## config.mk

```make
export PLATFORM = ihp-sg13g2
export DESIGN_NAME = m_telemetry_serializer
export DESIGN_NICKNAME = d
export VERILOG_FILES = /design/src/rtl/m_telemetry_serializer.sv
export SDC_FILE = /design/constraint.sdc
export NUM_CORES = 1
export LEC_CHECK = 0
export ABC_CLOCK_PERIOD_IN_PS = 1300
export BUFFER_PORTS_ARGS = -buffer_cell sg13g2_buf_2
export CORE_ASPECT_RATIO = 1.25
export CORE_MARGIN = 20
export CORE_UTILIZATION = 53
export CTS_CLUSTER_SIZE = 5
export DETAILED_ROUTE_END_ITERATION = 6
export MAX_ROUTING_LAYER = Metal4
export PLACE_DENSITY_LB_ADDON = 0.25
export SETUP_SLACK_MARGIN = 0.1
export SLEW_MARGIN = 40
export SYNTH_ARGS = -nofsm -noshare
export SYNTH_HDL_FRONTEND = slang
export SYNTH_SLANG_ARGS = --single-unit
```

## constraint.sdc

```tcl
create_clock -name clk -period 1.3 [get_ports clk]
set_input_delay 0.39 -clock clk [delete_from_list [all_inputs] [get_ports clk]]
set_output_delay 0.39 -clock clk [all_outputs]
set_load 0.01 [all_outputs]
```

## src/rtl/m_telemetry_serializer.sv

```systemverilog
// Telemetry phrase serializer: pair-encodes buffer words, overlays frame markers,
// shifts them out MSB-first at clk/BIT_DIV, and keeps a BCD seconds count.

module m_tlm_pair_enc (
  input  logic       d_i,
  input  logic       man_i,
  output logic [1:0] pair_o
);
  assign pair_o = {d_i, d_i ^ man_i};
endmodule

module m_telemetry_serializer #(
  parameter int DATA_W      = 12,
  parameter int BIT_DIV     = 4,
  parameter int ADDR_W      = 7,
  parameter int PHR_PER_GRP = 128,
  parameter int GRP_PER_CCL = 32,
  parameter int CCL_PER_SEC = 4
) (
  input  logic              clk,
  input  logic              reset,
  input  logic              iEn,
  input  logic              iMode,
  input  logic [DATA_W-1:0] iData,
  output logic              oRdEn,
  output logic [ADDR_W-1:0] oAddr,
  output logic              oSwitch,
  output logic              oSerial,
  output logic [DATA_W-1:0] oParallel,
  output logic              oValid,
  output logic              oFrameStart,
  output logic [15:0]       oSec
);
  localparam int WW = 2 * DATA_W;
  localparam int DW = (BIT_DIV > 1) ? $clog2(BIT_DIV) : 1;
  localparam int BW = $clog2(WW);
  localparam int PW = $clog2(PHR_PER_GRP);
  localparam int GW = (GRP_PER_CCL > 1) ? $clog2(GRP_PER_CCL) : 1;
  localparam int CW = (CCL_PER_SEC > 1) ? $clog2(CCL_PER_SEC) : 1;

  logic [DW-1:0]     div_q;
  logic [BW-1:0]     bit_q;
  logic [PW-1:0]     phr_q, phr_d;
  logic [GW-1:0]     grp_q, grp_d;
  logic [CW-1:0]     ccl_q, ccl_d;
  logic [ADDR_W-1:0] addr_q;
  logic              run_q;
  logic [WW-1:0]     word_q;

  logic                   last_div, last_bit, sec_tick, sec_cy;
  logic [BW-1:0]          bit_idx;
  logic [15:0]            sec_d;
  logic [1:0]             mk;
  logic [DATA_W-1:0]      par;
  logic [DATA_W-1:0][1:0] enc_pairs;
  logic [WW-1:0]          enc_word;

  assign last_div = (div_q == DW'(BIT_DIV - 1));
  assign last_bit = (bit_q == BW'(WW - 1));
  assign bit_idx  = BW'(WW - 1) - bit_q;

  for (genvar i = 0; i < DATA_W; i++) begin : g_enc
    m_tlm_pair_enc u_enc (
      .d_i   (iData[i]),
      .man_i (iMode),
      .pair_o(enc_pairs[i])
    );
  end
  assign enc_word = enc_pairs;

  always_comb begin
    par = '0;
    for (int i = 0; i < DATA_W; i++) par[i] = word_q[2*i+1];
  end

  // Phrase -> group -> cycle -> seconds carry chain, evaluated for the next word.
  always_comb begin
    phr_d    = phr_q;
    grp_d    = grp_q;
    ccl_d    = ccl_q;
    sec_tick = 1'b0;
    if (phr_q == PW'(PHR_PER_GRP - 1)) begin
      phr_d = '0;
      if (grp_q == GW'(GRP_PER_CCL - 1)) begin
        grp_d = '0;
        if (ccl_q == CW'(CCL_PER_SEC - 1)) begin
          ccl_d    = '0;
          sec_tick = 1'b1;
        end else begin
          ccl_d = ccl_q + 1'b1;
        end
      end else begin
        grp_d = grp_q + 1'b1;
      end
    end else begin
      phr_d = phr_q + 1'b1;
    end
  end

  always_comb begin
    sec_d  = oSec;
    sec_cy = 1'b1;
    for (int i = 0; i < 4; i++) begin
      if (sec_cy) begin
        if (oSec[4*i +: 4] == 4'd9) begin
          sec_d[4*i +: 4] = 4'd0;
        end else begin
          sec_d[4*i +: 4] = oSec[4*i +: 4] + 4'd1;
          sec_cy          = 1'b0;
        end
      end
    end
  end

  // Markers follow the counters of the word being loaded, not the one on the line.
  always_comb begin
    mk = {~phr_d[0], 1'b0};
    if (grp_d == GW'(GRP_PER_CCL - 1)) begin
      if (phr_d == PW'(PHR_PER_GRP - 15) || phr_d == PW'(PHR_PER_GRP - 7) ||
          phr_d == PW'(PHR_PER_GRP - 5)  || phr_d == PW'(PHR_PER_GRP - 1))
        mk = 2'b11;
    end else begin
      if (phr_d == PW'(PHR_PER_GRP - 13) || phr_d == PW'(PHR_PER_GRP - 11) ||
          phr_d == PW'(PHR_PER_GRP - 9)  || phr_d == PW'(PHR_PER_GRP - 3))
        mk = 2'b11;
    end
    if (ccl_d == '0 && grp_d == '0 && phr_d == PW'(15)) mk = 2'b11;
  end

  always_ff @(posedge clk) begin
    if (reset) begin
      div_q       <= '0;
      bit_q       <= '0;
      phr_q       <= '0;
      grp_q       <= '0;
      ccl_q       <= '0;
      addr_q      <= '0;
      run_q       <= iEn;
      word_q      <= {1'b1, {(WW-1){1'b0}}};
      oSerial     <= 1'b0;
      oParallel   <= '0;
      oValid      <= 1'b0;
      oRdEn       <= 1'b0;
      oAddr       <= '0;
      oSwitch     <= 1'b0;
      oFrameStart <= 1'b0;
      oSec        <= '0;
    end else begin
      oValid      <= 1'b0;
      oRdEn       <= 1'b0;
      oFrameStart <= 1'b0;
      div_q       <= last_div ? '0 : div_q + 1'b1;
      if (last_div) bit_q <= last_bit ? '0 : bit_q + 1'b1;

      if (div_q == '0) begin
        oSerial <= run_q & word_q[bit_idx];
        if (run_q && bit_q == '0) begin
          oValid      <= 1'b1;
          oParallel   <= par;
          oFrameStart <= (phr_q == '0) && (grp_q == '0) && (ccl_q == '0);
        end
        if (run_q && last_bit) begin
          oRdEn  <= 1'b1;
          oAddr  <= addr_q;
          addr_q <= addr_q + 1'b1;
          if (addr_q == '1) oSwitch <= ~oSwitch;
        end
      end

      // Word boundary: a stalled or restarting word keeps counters and word register.
      if (last_div && last_bit) begin
        run_q <= iEn;
        if (iEn && run_q) begin
          phr_q  <= phr_d;
          grp_q  <= grp_d;
          ccl_q  <= ccl_d;
          word_q <= enc_word | {mk, {(WW-2){1'b0}}};
          if (sec_tick) oSec <= sec_d;
        end
      end
    end
  end
endmodule

```

# Word level (Yosys, flattened, before mapping)
# Index checks and enable logic that the tools add are counted.
# word_totals
register_bits	93
latchBits	0
mem_bits_rw	0
romBits	0
inputBits	16
out_inout_bits	40
word_cells	131
mem_count	0
# classes
addsub	11
multipliers	0
n_div	0
magnitude_cmp	1
n_eq_ne	20
shifts	0
mux	29
bitwise	18
n_reduce_logical	33
# ops
op	count
== test 7 bit (second input constant)	10
bitwise OR 24 bit	1
adder 4 x 1 -> 4 bit (second input constant)	4
== test 4 bit (second input constant)	4
2-to-1 mux 4 bit	4
== test 5 bit (second input constant)	3
zero test 5 bit	3
2-to-1 mux 5 bit	3
adder 7 x 1 -> 7 bit (second input constant)	2
2-to-1 mux 2 bit	7
2-to-1 mux 1 bit	13
AND reduction 4 bit	3
XOR 1 bit	12
adder 5 x 1 -> 5 bit (second input constant)	2
logical AND 1 bit	8
== test 7 x 4 -> 1 bit (second input constant)	1
zero test 7 bit	1
2-to-1 mux 7 bit	1
zero test 2 bit	3
logical OR 1 bit	6
less-than comparator 5 x 6 -> 1 bit (second input constant)	1
AND reduction 2 bit	3
AND reduction 3 bit	2
binary-select mux 1 bit (select 5 bit)	1
other kinds (8)	14

# Logic depth before layout (Yosys ltp)
# Gate-level depths: netlist of run 1.
# depth
word_depth	10
mapped_depth	10

# Hierarchy
# Synthesis of run 1 repeated with hierarchy kept, for this count alone.
# unflattened
cells_unflattened	540
area_unflattened_um2	9133.5
# by_module_without_submodules
module	instances	cells_per_inst	area_per_inst_um2	seq_area_each_um2
m_telemetry_serializer	1	516	8872.3	4556.0
m_tlm_pair_enc	12	2	21.8	0.0

# Worst setup path after synthesis of run 1
# No wires, ideal clock.
# synth_path
kind	flip-flop to flip-flop
from	register phr_q[3]
to	register oSec[14]
setup_time_ns	0.120
arrival_ns	1.325
setup_slack_ns	-0.145
path_stages_with_launch	9
path_buffers	2
path_cell_list	dfrbpq_1 > buf_8 > nand4_1 > nor4_2 > and4_2 > buf_8 > nand4_1 > xor2_1 > nor2_2
# synth_via
elab_chain_len	3
# synth_rtl
element	line	source
start, declared	43	logic [PW-1:0] phr_q, phr_d;
start signal, assigned	174	phr_q <= phr_d;
== test 7 bit	82	if (phr_q == PW'(PHR_PER_GRP - 1)) begin
2-to-1 mux 1 bit	82	
AND reduction 4 bit (no source line)	n/a	
end signal, assigned	147	oSec <= '0;
end signal, assigned	178	if (sec_tick) oSec <= sec_d;
end, declared	32	output logic [15:0] oSec
# Every way passes these cells.
# A chain may end at the register's enable or synchronous reset.

# Worst setup path after layout of run 1
# layout_path
from	register bit_q[2]
to	register grp_q[3]
# layout_via
elab_chain_len	3
# layout_rtl
element	line	source
start, declared	42	logic [BW-1:0] bit_q;
start signal, assigned	153	if (last_div) bit_q <= last_bit ? '0 : bit_q + 1'b1;
== test 5 bit	59	assign last_bit = (bit_q == BW'(WW - 1));
logical AND 1 bit	171	if (last_div && last_bit) begin
AND reduction 2 bit (no source line)	n/a	
end signal, assigned	175	grp_q <= grp_d;
end, declared	44	logic [GW-1:0] grp_q, grp_d;
# Every way passes these cells.

==> flow_summary.yaml, run 1 <==
status:
  violations: "max-fanout violations, negative setup slack"
  status: "complete, but fails checks"
detailed_routing:
  drtAntennaViolNets: 0
  vias_per_cell: 5.492
  wl_per_cell_um: 23.18
  drc_errors: 0
  drt-initial-drc-count: 218
  drt_pass1_iterations: 4
  drt-total-wl_mm: 17.78
  via_count: 4212
placed_design:
  dpl.hpwl_mm: 12.30
  gp_congestion: 0.6709
  portBuffers: 55
  place_area_um2: 10290
setup_path:
  crit_chain: "nand3_1 > or4_1 > buf_2 > nor4_2 > nand2b_1 > xnor2_1 > nor2_1"
  slowest_delay_ps: 280
  cp-start-kind: "flip-flop"
  crit_type: "flip-flop to flip-flop"
  cp.required_ps: 1470
  slowest_stage: "or4_1"
  endpoint_kind: "flip-flop"
  r2r_cells: 7
  crit_fanout: 3
  critical_path_arrival_ps: 1560
floorplanning:
  core_area_um2: 15980
  die-area_um2: 28330
  rows: 37
  taps: 0
  die_h_um: 183.3
  initial_core_util_pct: 54.46
  dieWidth_um: 154.6
  io_pins: 56
hold_path:
  worstHoldPathCells: 3
  hold_path.class: "input pin to flip-flop"
finish:
  seq_area_um2: 4565
  postLayoutCellArea_um2: 12170
  final_common_cell: "tiehi"
  diodes: 0
  multi_input_area_um2: 4117
  syn_to_final_growth_pct: 39.83
  drive_above_1_share_pct: 29.73
  nets: 782
  layout_common_cells: "tiehi (93), dfrbpq_1 (88), buf_2 (85), buf_1 (74)"
  fillers: 661
sta:
  min_period_ps: 1388
  setup_tns_ps: -204.6
  fin_crit_sh_pct: 106.8
  drv_fanout: 1
  timing.final.ws_setup_ps: -88.44
  finalHoldViolCount: 0
  worst_pin_slew_ps: 267.4
  slew_headroom_pct: 89.34
  setup-violations-final: 8
  maxClockFrequency_mhz: 720.2
  maxSlewViolCount: 0
  fin_skew_ps: 6.746
  rsz0062_at_grt: "yes"
grt:
  grt_max_degree: 17
  grtUsageTotal_pct: 11.17
  antenna_found_initial: 0
  grt_pass1_vias: 4063
  overflow: 0
  grt_pass1_wl_mm: 25.99
synthesis:
  synth.avg_cell_area_um2: 17.06
  synth_area_leaders: "dfrbpq_1 (52%), nand2_1 (6.9%), nor2_1 (6.0%)"
  synth_cell_types: 37
  yosys.area.top_type_share_pct: 52.36
  synthCells: 510
  seq_area_frac_synth_pct: 52.36
  synth-seq-cells: 93
  syn_area_um2: 8702
  synth_area_leader_cell: "dfrbpq_1"
  ys_warn_count: 1
power_and_ir_drop:
  ir_drop_mv: 8.497
  total_power_uw: 6856
  p_leak_uw: 0.3301
  powerDensity_nw_per_um2: 563.5
cts:
  cts_num_sinks: 93
  htree_levels: 4
  ctsHoldBuffers: 0
  cts_root_buf: "buf_8"
  clk_path_buf_depth: 2
  cts_tree: "done"
  insertion_delay_ps: 300
  cts_buffers: 17
  clk_pin_slew_ps: 30
flow_run:
  drv_cap: 0
[sequential cells by signal, summed over array words and instances (netlist names)]
register / cells
bit_q: 5
phr_q: 7
div_q: 2
ccl_q: 2
run_q: 1
grp_q: 5
oFrameStart: 1
oSwitch: 1
oSec: 16
addr_q: 7
oSerial: 1
oAddr: 7
word_q: 24
oRdEn: 1
oParallel: 12
oValid: 1
[critical path: cells and delay by family, from the launching register on]
kind          cells  cell delay, ps
flops             1             190
buf+inv           1             110
simple gates      5             840
xor+xnor          1             140
[metal layers]
metal   vias up  track usage [%]  wire length, um
Metal1     2218                -                -
Metal2     1863            22.97            10640
Metal3      131            10.36             6246
Metal4        0           0.4215              894
Metal5        -                -                0
[synth_stat cells]
cell type  count
dfrbpq_1      93
nand2_1       83
nor2_1        72
a21oi_1       41
xor2_1        29
buf_1         28
nor3_1        20
xnor2_1       17
nand4_1       15
inv_1         11
nand3_1       11
nor2b_1       11
o21ai_1       11
nor4_1         9
mux4_1         7
nand2b_1       7
buf_8          6
buf_2          5
or4_1          4
a22oi_1        3
and4_1         3
nand3b_1       3
or3_1          3
a21o_1         2
and2_1         2
mux2_1         2
or3_2          2
a21oi_2        1
a221oi_1       1
and3_1         1
and4_2         1
buf_4          1
nand2_2        1
nor2_2         1
nor3_2         1
nor4_2         1
tiehi          1
[cell type report]
class / instances / area share [%]
Sequential cell: 93 / 37.52
Multi-Input combinational cell: 365 / 33.84
Timing Repair Buffer: 185 / 16.31
Clock buffer: 17 / 6.159
Tie cell: 93 / 5.547
Inverter: 11 / 0.4921
Clock inverter: 3 / 0.1342
[power breakdown]
group	internal (uW)	switching, uW	total (uW)
Sequential	3900	7.48	3900
Combinational	100	155	256
Clock	1850	849	2700
Total	5840	1010	6860
[cells by family (layout without fill, tap and decap cells)]
family	count (synthesis)	after routing	synth area share, %
AND/OR/NAND/NOR	251	251	24.65
flip-flops	93	93	52.36
AO/OA/AOI/OAI	59	59	6.421
buffers and inverters	51	216	5.338
XOR/XNOR	46	46	7.673
multiplexers	9	9	3.482
other	1	93	0.08340
[through the flow]
step | instances | hold WS, ps | utilization (%) | setup slack [ps]
floorplan | 602 | 282.3 | - | -83.87
global placement | 712 | 283.9 | 64.41 | -161.4
detailed placement | 712 | 287.7 | 64.41 | -232.5
CTS | 750 | 264.0 | 70.83 | 1.620
global route | 767 | 263.4 | 76.15 | -144.5
finish | 767 | 289.4 | 76.15 | -88.44
[repair_timing]
action / CTS / global route
endpoints found under the setup margin: 57 / 79
setup buffers: 18 / 17
gates resized for setup: 29 / 120
pin swaps: 22 / 66
[worst paths after layout]
check | to | startpoint | slack, ps
max | grp_q[3] | bit_q[2] | -90
min reg2reg | oParallel[6] | oParallel[6] | 290
max reg2reg | grp_q[3] | bit_q[2] | -90
min | word_q[3] | iData[1] | 290
(Power assumes the default switching activity.)
==> run 2: changes to the inputs <==
--- a/config.mk
+++ b/config.mk
@@ -18,4 +18,5 @@
 export SLEW_MARGIN = 40
 export SYNTH_ARGS = -nofsm -noshare
 export SYNTH_HDL_FRONTEND = slang
+export SYNTH_HIERARCHICAL = 1
 export SYNTH_SLANG_ARGS = --single-unit
==> run 2 against run 1 <==
  * Final area fell by 3.1%
  * The run ends with max-fanout violations unresolved
  * Synthesized cell count increased by 5.9%
  * Sequential cell count is the same
  * Clock-buffer cell count rose by 12
  * Total power is 2.0% higher
  * Via count decreased by 2.4%
==> flow_summary.yaml, run 2 <==
setup_path:
  crit_type: "flip-flop to flip-flop"
  cp-start-kind: "flip-flop"
  crit_fanout: 5
  r2r_slack_ps: 80
  endpoint_kind: "flip-flop"
  critical_path_arrival_ps: 1400
  cp.required_ps: 1480
sta:
  drv_fanout: 1
  setup-violations-final: 0
  setup_tns_ps: 0
  maxClockFrequency_mhz: 821.3
  fin_skew_ps: 18.41
  slew_headroom_pct: 90.98
  maxSlewViolCount: 0
  min_period_ps: 1218
  worst_pin_slew_ps: 226.3
  finalHoldViolCount: 0
  fin_crit_sh_pct: 93.66
  hold_slack_ps: 265.4
  rsz0062_at_grt: "yes"
finish:
  multi_input_area_um2: 4068
  largest_reg_flops: 24
  largest_registers: "word_q x24, oSec x16, oParallel x12"
  nets: 768
  fillers: 784
  postLayoutCellArea_um2: 11790
  seq_area_um2: 4578
  regMostFlops: "word_q"
  syn_to_final_growth_pct: 29.12
  post-route-util_pct: 70.10
  diodes: 0
  final_common_cell: "tiehi"
  fin_cells: 765
  layout_common_cells: "tiehi (93), dfrbpq_1 (81), buf_1 (79), nand2_1 (75), buf_2 (72)"
  drive_above_1_share_pct: 23.40
floorplanning:
  die_h_um: 186.8
  core_area_um2: 16820
  dieWidth_um: 157.4
  taps: 0
  io_pins: 56
  die-area_um2: 29400
  initial_core_util_pct: 54.29
  rows: 38
synthesis:
  synth_ff_type: "dfrbpq_1"
  synth_cell_types: 36
  syn_area_um2: 9134
  ys_warn_count: 15
  synth_area_leaders: "dfrbpq_1 (50%), nand2_1 (7.7%), a21oi_1 (5.8%)"
  seq_area_frac_synth_pct: 49.88
  synth_area_leader_cell: "dfrbpq_1"
  synthMuxAreaShare_pct: 4.053
  yosys.area.top_type_share_pct: 49.88
  synthCells: 540
  synthTopCellsByCount: "nand2_1 (97), dfrbpq_1 (93), a21oi_1 (58), nor2_1 (46), xor2_1 (30)"
  synth_comb_area_leader: "simple AND/OR/NAND/NOR gates"
  synth_xor_area_share_pct: 6.198
  synth_compound_area_share_pct: 8.084
  synth.avg_cell_area_um2: 16.91
  synth.most_common_cell: "nand2_1"
  synth-seq-cells: 93
  yosys.area_share.simple_pct: 23.60
detailed_routing:
  vias_per_cell: 5.374
  drt-initial-drc-count: 176
  drt-total-wl_mm: 16.08
  wl_per_cell_um: 21.02
  via_count: 4111
  drtAntennaViolNets: 0
  drc_errors: 0
  drt_pass1_iterations: 4
power_and_ir_drop:
  powerDensity_nw_per_um2: 592.7
  p_leak_uw: 0.3922
  ir_drop_mv: 23.27
flow_run:
  drv_cap: 0
placed_design:
  place_area_um2: 10260
  gp_congestion: 0.6338
  dpl.hpwl_mm: 12.17
  portBuffers: 55
  placedCellCount: 701
cts:
  htree_levels: 4
  cts_root_buf: "buf_8"
  insertion_delay_ps: 310
  clk_pin_slew_ps: 30
  cts_buffers: 17
  cts_num_sinks: 93
  ctsHoldBuffers: 0
  clk_path_buf_depth: 2
  cts_tree: "done"
grt:
  grt_pass1_vias: 4233
  overflow: 0
  grtUsageTotal_pct: 10.70
  antenna_found_initial: 0
  grt_max_degree: 17
  grt_pass1_wl_mm: 26.04
hold_path:
  hold_path.class: "input pin to flip-flop"
status:
  status: "complete, but fails checks"
  violations: "max-fanout violations"
[run 2: worst paths after layout]
| path | from | to | cells after the start |
|---|---|---|---|
| max | bit_q[0] | oSec[12] | 6 |
| min | iData[9] | word_q[19] | 3 |
| max reg2reg | bit_q[0] | oSec[12] | 6 |
| min reg2reg | word_q[10] | word_q[10] | 2 |
[run 2: kinds of logic (layout without fill, tap and decap cells)]
| group | Yosys count | count (layout) |
|---|---|---|
| AND/OR/NAND/NOR | 243 | 243 |
| flip-flops | 93 | 93 |
| AO/OA/AOI/OAI | 79 | 79 |
| buffers and inverters | 69 | 202 |
| XOR/XNOR | 39 | 39 |
| multiplexers | 16 | 16 |
| other | 1 | 93 |
[run 2: what timing repair did]
| item | CTS | global route |
|---|---|---|
| endpoints found under the hold margin | 0 | 0 |
| pin swaps | 14 | 30 |
| setup buffers | 11 | 21 |
| setup endpoints to repair | 55 | 74 |
| gates resized for setup | 21 | 68 |
[run 2: worst max-delay path, cell delays in order, from the launching register on]
cell and delay (ps):
dfrbpq_2 190, and4_2 210, and4_2 230, nand4_1 150, buf_4 120, or3_1 130
a21oi_1 70
[run 2: area by class of cell]
cell class / count / share of cell area, %
clock buffers: 29 / 7.092
tie cells: 93 / 5.723
repair buffers: 155 / 13.03
multi-input cells: 377 / 34.49
flip-flops and latches: 93 / 38.82
inverters: 15 / 0.7077
clock inverters: 3 / 0.1385
[run 2: stage by stage]
stage,worst slack (ps),total power [uW]
final,82.48,6990
after global routing,15.39,7191
after floorplan,41.25,4093
after CTS,63.59,7021
after detailed placement,-119.4,4155
after global placement,-78.70,4152
[run 2: metal layers]
layer | up-vias | global-route usage (%) | share of wire [%] | wire (um)
Metal1 | 2229 | - | - | -
Metal5 | - | - | 0 | 0
Metal3 | 76 | 10.62 | 38 | 6045
Metal4 | 0 | 0.04718 | 2.1 | 333
Metal2 | 1806 | 21.47 | 60 | 9702
[run 2: where the power goes]
group          total [uW]  internal [uW]  switching, uW
clock network        2840           1950            889
registers            3900           3900           7.23
logic                 243           93.2            149
total                6990           5940           1050
==> run 3: changes to the inputs <==
--- a/config.mk
+++ b/config.mk
@@ -5,10 +5,10 @@
 export SDC_FILE = /design/constraint.sdc
 export NUM_CORES = 1
 export LEC_CHECK = 0
+export ABC_AREA = 1
 export ABC_CLOCK_PERIOD_IN_PS = 1300
 export BUFFER_PORTS_ARGS = -buffer_cell sg13g2_buf_2
 export CORE_ASPECT_RATIO = 1.25
-export CORE_MARGIN = 20
 export CORE_UTILIZATION = 53
 export CTS_CLUSTER_SIZE = 5
 export DETAILED_ROUTE_END_ITERATION = 6
==> constraint.sdc (replaced) <==
create_clock -name clk -period 1.3 [get_ports clk]
set_input_delay 0.39 -clock clk [delete_from_list [all_inputs] [get_ports clk]]
set_output_delay 0.39 -clock clk [all_outputs]
set_load 0.005 [all_outputs]
==> run 3 against run 2 <==
  * Clock power barely moved
  * Clock-buffer cell count unchanged
  * Register-to-register slack got worse by 260 ps
  * Final area grew 4.0%
  * Via count increased by 13%
  * First-iteration DRC count grew 81%
  * Sequential share of layout area fell by 1.6 points
  * Critical path depth up 6
  * Clock skew about the same
  * The run ends with max-fanout violations, negative setup slack unresolved
  * Synthesized area shrank 4.6%
  * Worst hold slack better by 18 ps
  * Fmax fell by 17%
  * Largest power group unchanged
==> flow_summary.yaml, run 3 <==
grt:
  grt_pass1_vias: 4272
  antenna_found_initial: 0
  grt_max_degree: 17
  grtUsageTotal_pct: 11.29
  grt_pass1_wl_mm: 25.28
  overflow: 0
cts:
  htree_levels: 4
  clk_path_buf_depth: 2
  cts_tree: "done"
  insertion_delay_ps: 300
  cts_num_sinks: 93
  cts_buffers: 17
  cts_root_buf: "buf_8"
  clk_pin_slew_ps: 30
  ctsHoldBuffers: 0
finish:
  layout_common_cells: "buf_1 (102), tiehi (93), dfrbpq_1 (84), buf_2 (77), inv_1 (76)"
  regMostFlops: "word_q"
  syn_to_final_growth_pct: 40.87
  diodes: 0
  fin_cells: 864
  largest_reg_flops: 24
  post-route-util_pct: 76.80
  largest_registers: "word_q x24, oSec x16, oParallel x12"
  nets: 867
  final_common_cell: "buf_1"
  drive_above_1_share_pct: 23.50
  fillers: 650
setup_path:
  r2r_end: "oSec[14]"
  crit_type: "flip-flop to flip-flop"
  r2r_slack_ps: -170
  cp-start-kind: "flip-flop"
  crit_fanout: 4
  critical_path_arrival_ps: 1650
  cp.required_ps: 1480
  r2r_cells: 12
  endpoint_kind: "flip-flop"
  worstReg2RegStart: "phr_q[0]"
hold_path:
  hold_end: "div_q[0]"
  hold_start: "div_q[0]"
  worstHoldPathCells: 1
  hold_path.class: "flip-flop to flip-flop"
placed_design:
  portBuffers: 55
  gp_congestion: 0.6006
  placedCellCount: 786
  dpl.hpwl_mm: 12.15
sta:
  maxClockFrequency_mhz: 679.1
  drv_fanout: 1
  rsz0062_at_grt: "yes"
  finalHoldViolCount: 0
  fin_crit_sh_pct: 113.3
  fin_skew_ps: 18.19
  maxSlewViolCount: 0
  worst_pin_slew_ps: 222.9
  slew_headroom_pct: 91.11
  min_period_ps: 1473
  setup-violations-final: 16
  timing.final.ws_setup_ps: -172.6
floorplanning:
  rows: 37
  die_h_um: 178.3
  initial_core_util_pct: 54.52
  dieWidth_um: 149.7
  die-area_um2: 26690
  io_pins: 56
  core_area_um2: 15980
  taps: 0
synthesis:
  synth.avg_cell_area_um2: 14.81
  syn_area_um2: 8711
  synth_ff_type: "dfrbpq_1"
  synth_area_leader_cell: "dfrbpq_1"
  synth.most_common_cell: "dfrbpq_1"
  synth_area_leaders: "dfrbpq_1 (52%), a21oi_1 (6.9%), nand2_1 (6.5%)"
  seq_area_frac_synth_pct: 52.30
  synth-seq-cells: 93
  yosys.area.top_type_share_pct: 52.30
  ys_warn_count: 15
  synth_cell_types: 27
  synthTopCellsByCount: "dfrbpq_1 (93), inv_1 (81), nand2_1 (78), a21oi_1 (66), o21ai_1 (56)"
  synthCells: 588
power_and_ir_drop:
  ir_drop_mv: 9.291
  p_leak_uw: 0.3253
  powerDensity_nw_per_um2: 576.1
  p_int_uw: 5995
  pwr-share-seq_pct: 56.0
  pwr-share-comb_pct: 3.8
  switchingPower_uw: 1074
  clockPowerShare_pct: 40.2
  swShare_pct: 15.19
detailed_routing:
  drc_errors: 0
  wl_metal3_mm: 6.439
  vias_per_cell: 5.362
  route.layer.metal2.wl_mm: 10.42
  drtAntennaViolNets: 0
  wl_per_cell_um: 20.57
  wl_metal4_um: 912
  drt-total-wl_mm: 17.77
  drt_pass1_iterations: 5
  via_count: 4633
  drt-initial-drc-count: 319
flow_run:
  drv_cap: 0
status:
  violations: "max-fanout violations, negative setup slack"
  status: "complete, but fails checks"
run 3: cell types whose count changed in the layout (fill, tap and decap cells not counted), moves of 7 or more:
| cell | delta |
|---|---|
| o21ai_1 | +42 |
| nand2_1 | -15 |
| xor2_1 | -14 |
| nand3_1 | +13 |
| or2_1 | -7 |
| inv_1 | +59 |
| nor2_2 | +21 |
| mux2_1 | -12 |
| a21oi_1 | +24 |
| a21oi_2 | -14 |
| nor3_1 | +15 |
| or3_1 | -9 |
| nor2_1 | -16 |
| buf_1 | +23 |
run 3: layout make-up:
cell class / instances / area (um^2) / share of cell area, %
repair buffers: 188 / 2016 / 16.43
clock buffers: 29 / 836.4 / 6.816
multi-input cells: 374 / 3649 / 29.74
inverters: 84 / 506.2 / 4.125
flip-flops and latches: 93 / 4572 / 37.26
clock inverters: 3 / 16.33 / 0.1331
tie cells: 93 / 675.0 / 5.501
run 3: worst max-delay path by stage:
stage / from / depth (start not counted) / slack [ps] / end
floorplan: phr_q[0] / 11 / -90 / oSec[13]
detailed placement: phr_q[5] / 11 / -110 / oSec[14]
CTS: phr_q[0] / 11 / -100 / oSec[14]
finish: phr_q[0] / 12 / -170 / oSec[14]
global placement: phr_q[1] / 11 / -40 / oSec[15]
global route: phr_q[3] / 12 / -270 / oSec[14]
run 3: kinds of logic after synthesis:
family | count (synthesis) | synth area share [%]
compound gates | 129 | 13.75
xor+xnor | 24 | 3.999
other cells | 1 | 0.08332
buf+inv | 120 | 8.665
simple gates | 221 | 21.20
flops | 93 | 52.30
run 3: what timing repair did:
item	4_1_cts	5_1_grt
endpoints found under the hold margin	0	0
gates resized for setup	28	90
setup buffers	7	39
pin swaps	11	35
setup endpoints to repair	55	63
run 3: per-layer routing:
layer	vias up	global-route usage [%]	part of all wire, %
Metal3	164	11.29	36
Metal2	2032	22.26	59
Metal5	-	-	0
Metal4	0	0.3075	5.1
Metal1	2437	-	-
run 3: power by group through the flow:
stage,logic (uW),registers (uW),clock network [uW]
2_1_floorplan,139,3990,0
3_3_place_gp,238,3990,0
3_5_place_dp,242,3990,0
4_1_cts,247,3950,2880
5_1_grt,302,3960,2990
6_report,271,3960,2840
run 3: critical path, stage by stage, from the launching register on:
cell	delay, ps
dfrbpq_2	190
nand2_2	60
nor2_2	60
nand3_1	120
nor2_2	80
nand3_1	110
nor2_2	110
nand2_2	80
nor3_2	190
buf_1	130
nand2_2	80
nand2_1	80
a21oi_2	70
run 3: stage by stage:
stage	power (uW)	hold slack (ps)	area [um^2]	worst slack [ps]	setup TNS, ps
3_3_place_gp	4226	263.9	10370	-36.86	-219.4
5_1_grt	7246	261.0	12270	-273.8	-3853
3_5_place_dp	4232	273.0	10370	-108.1	-591.4
4_1_cts	7080	282.9	11380	-98.41	-511.2
6_report	7069	283.3	12270	-172.6	-1636
2_1_floorplan	4127	249.8	9431	-89.77	-581.2
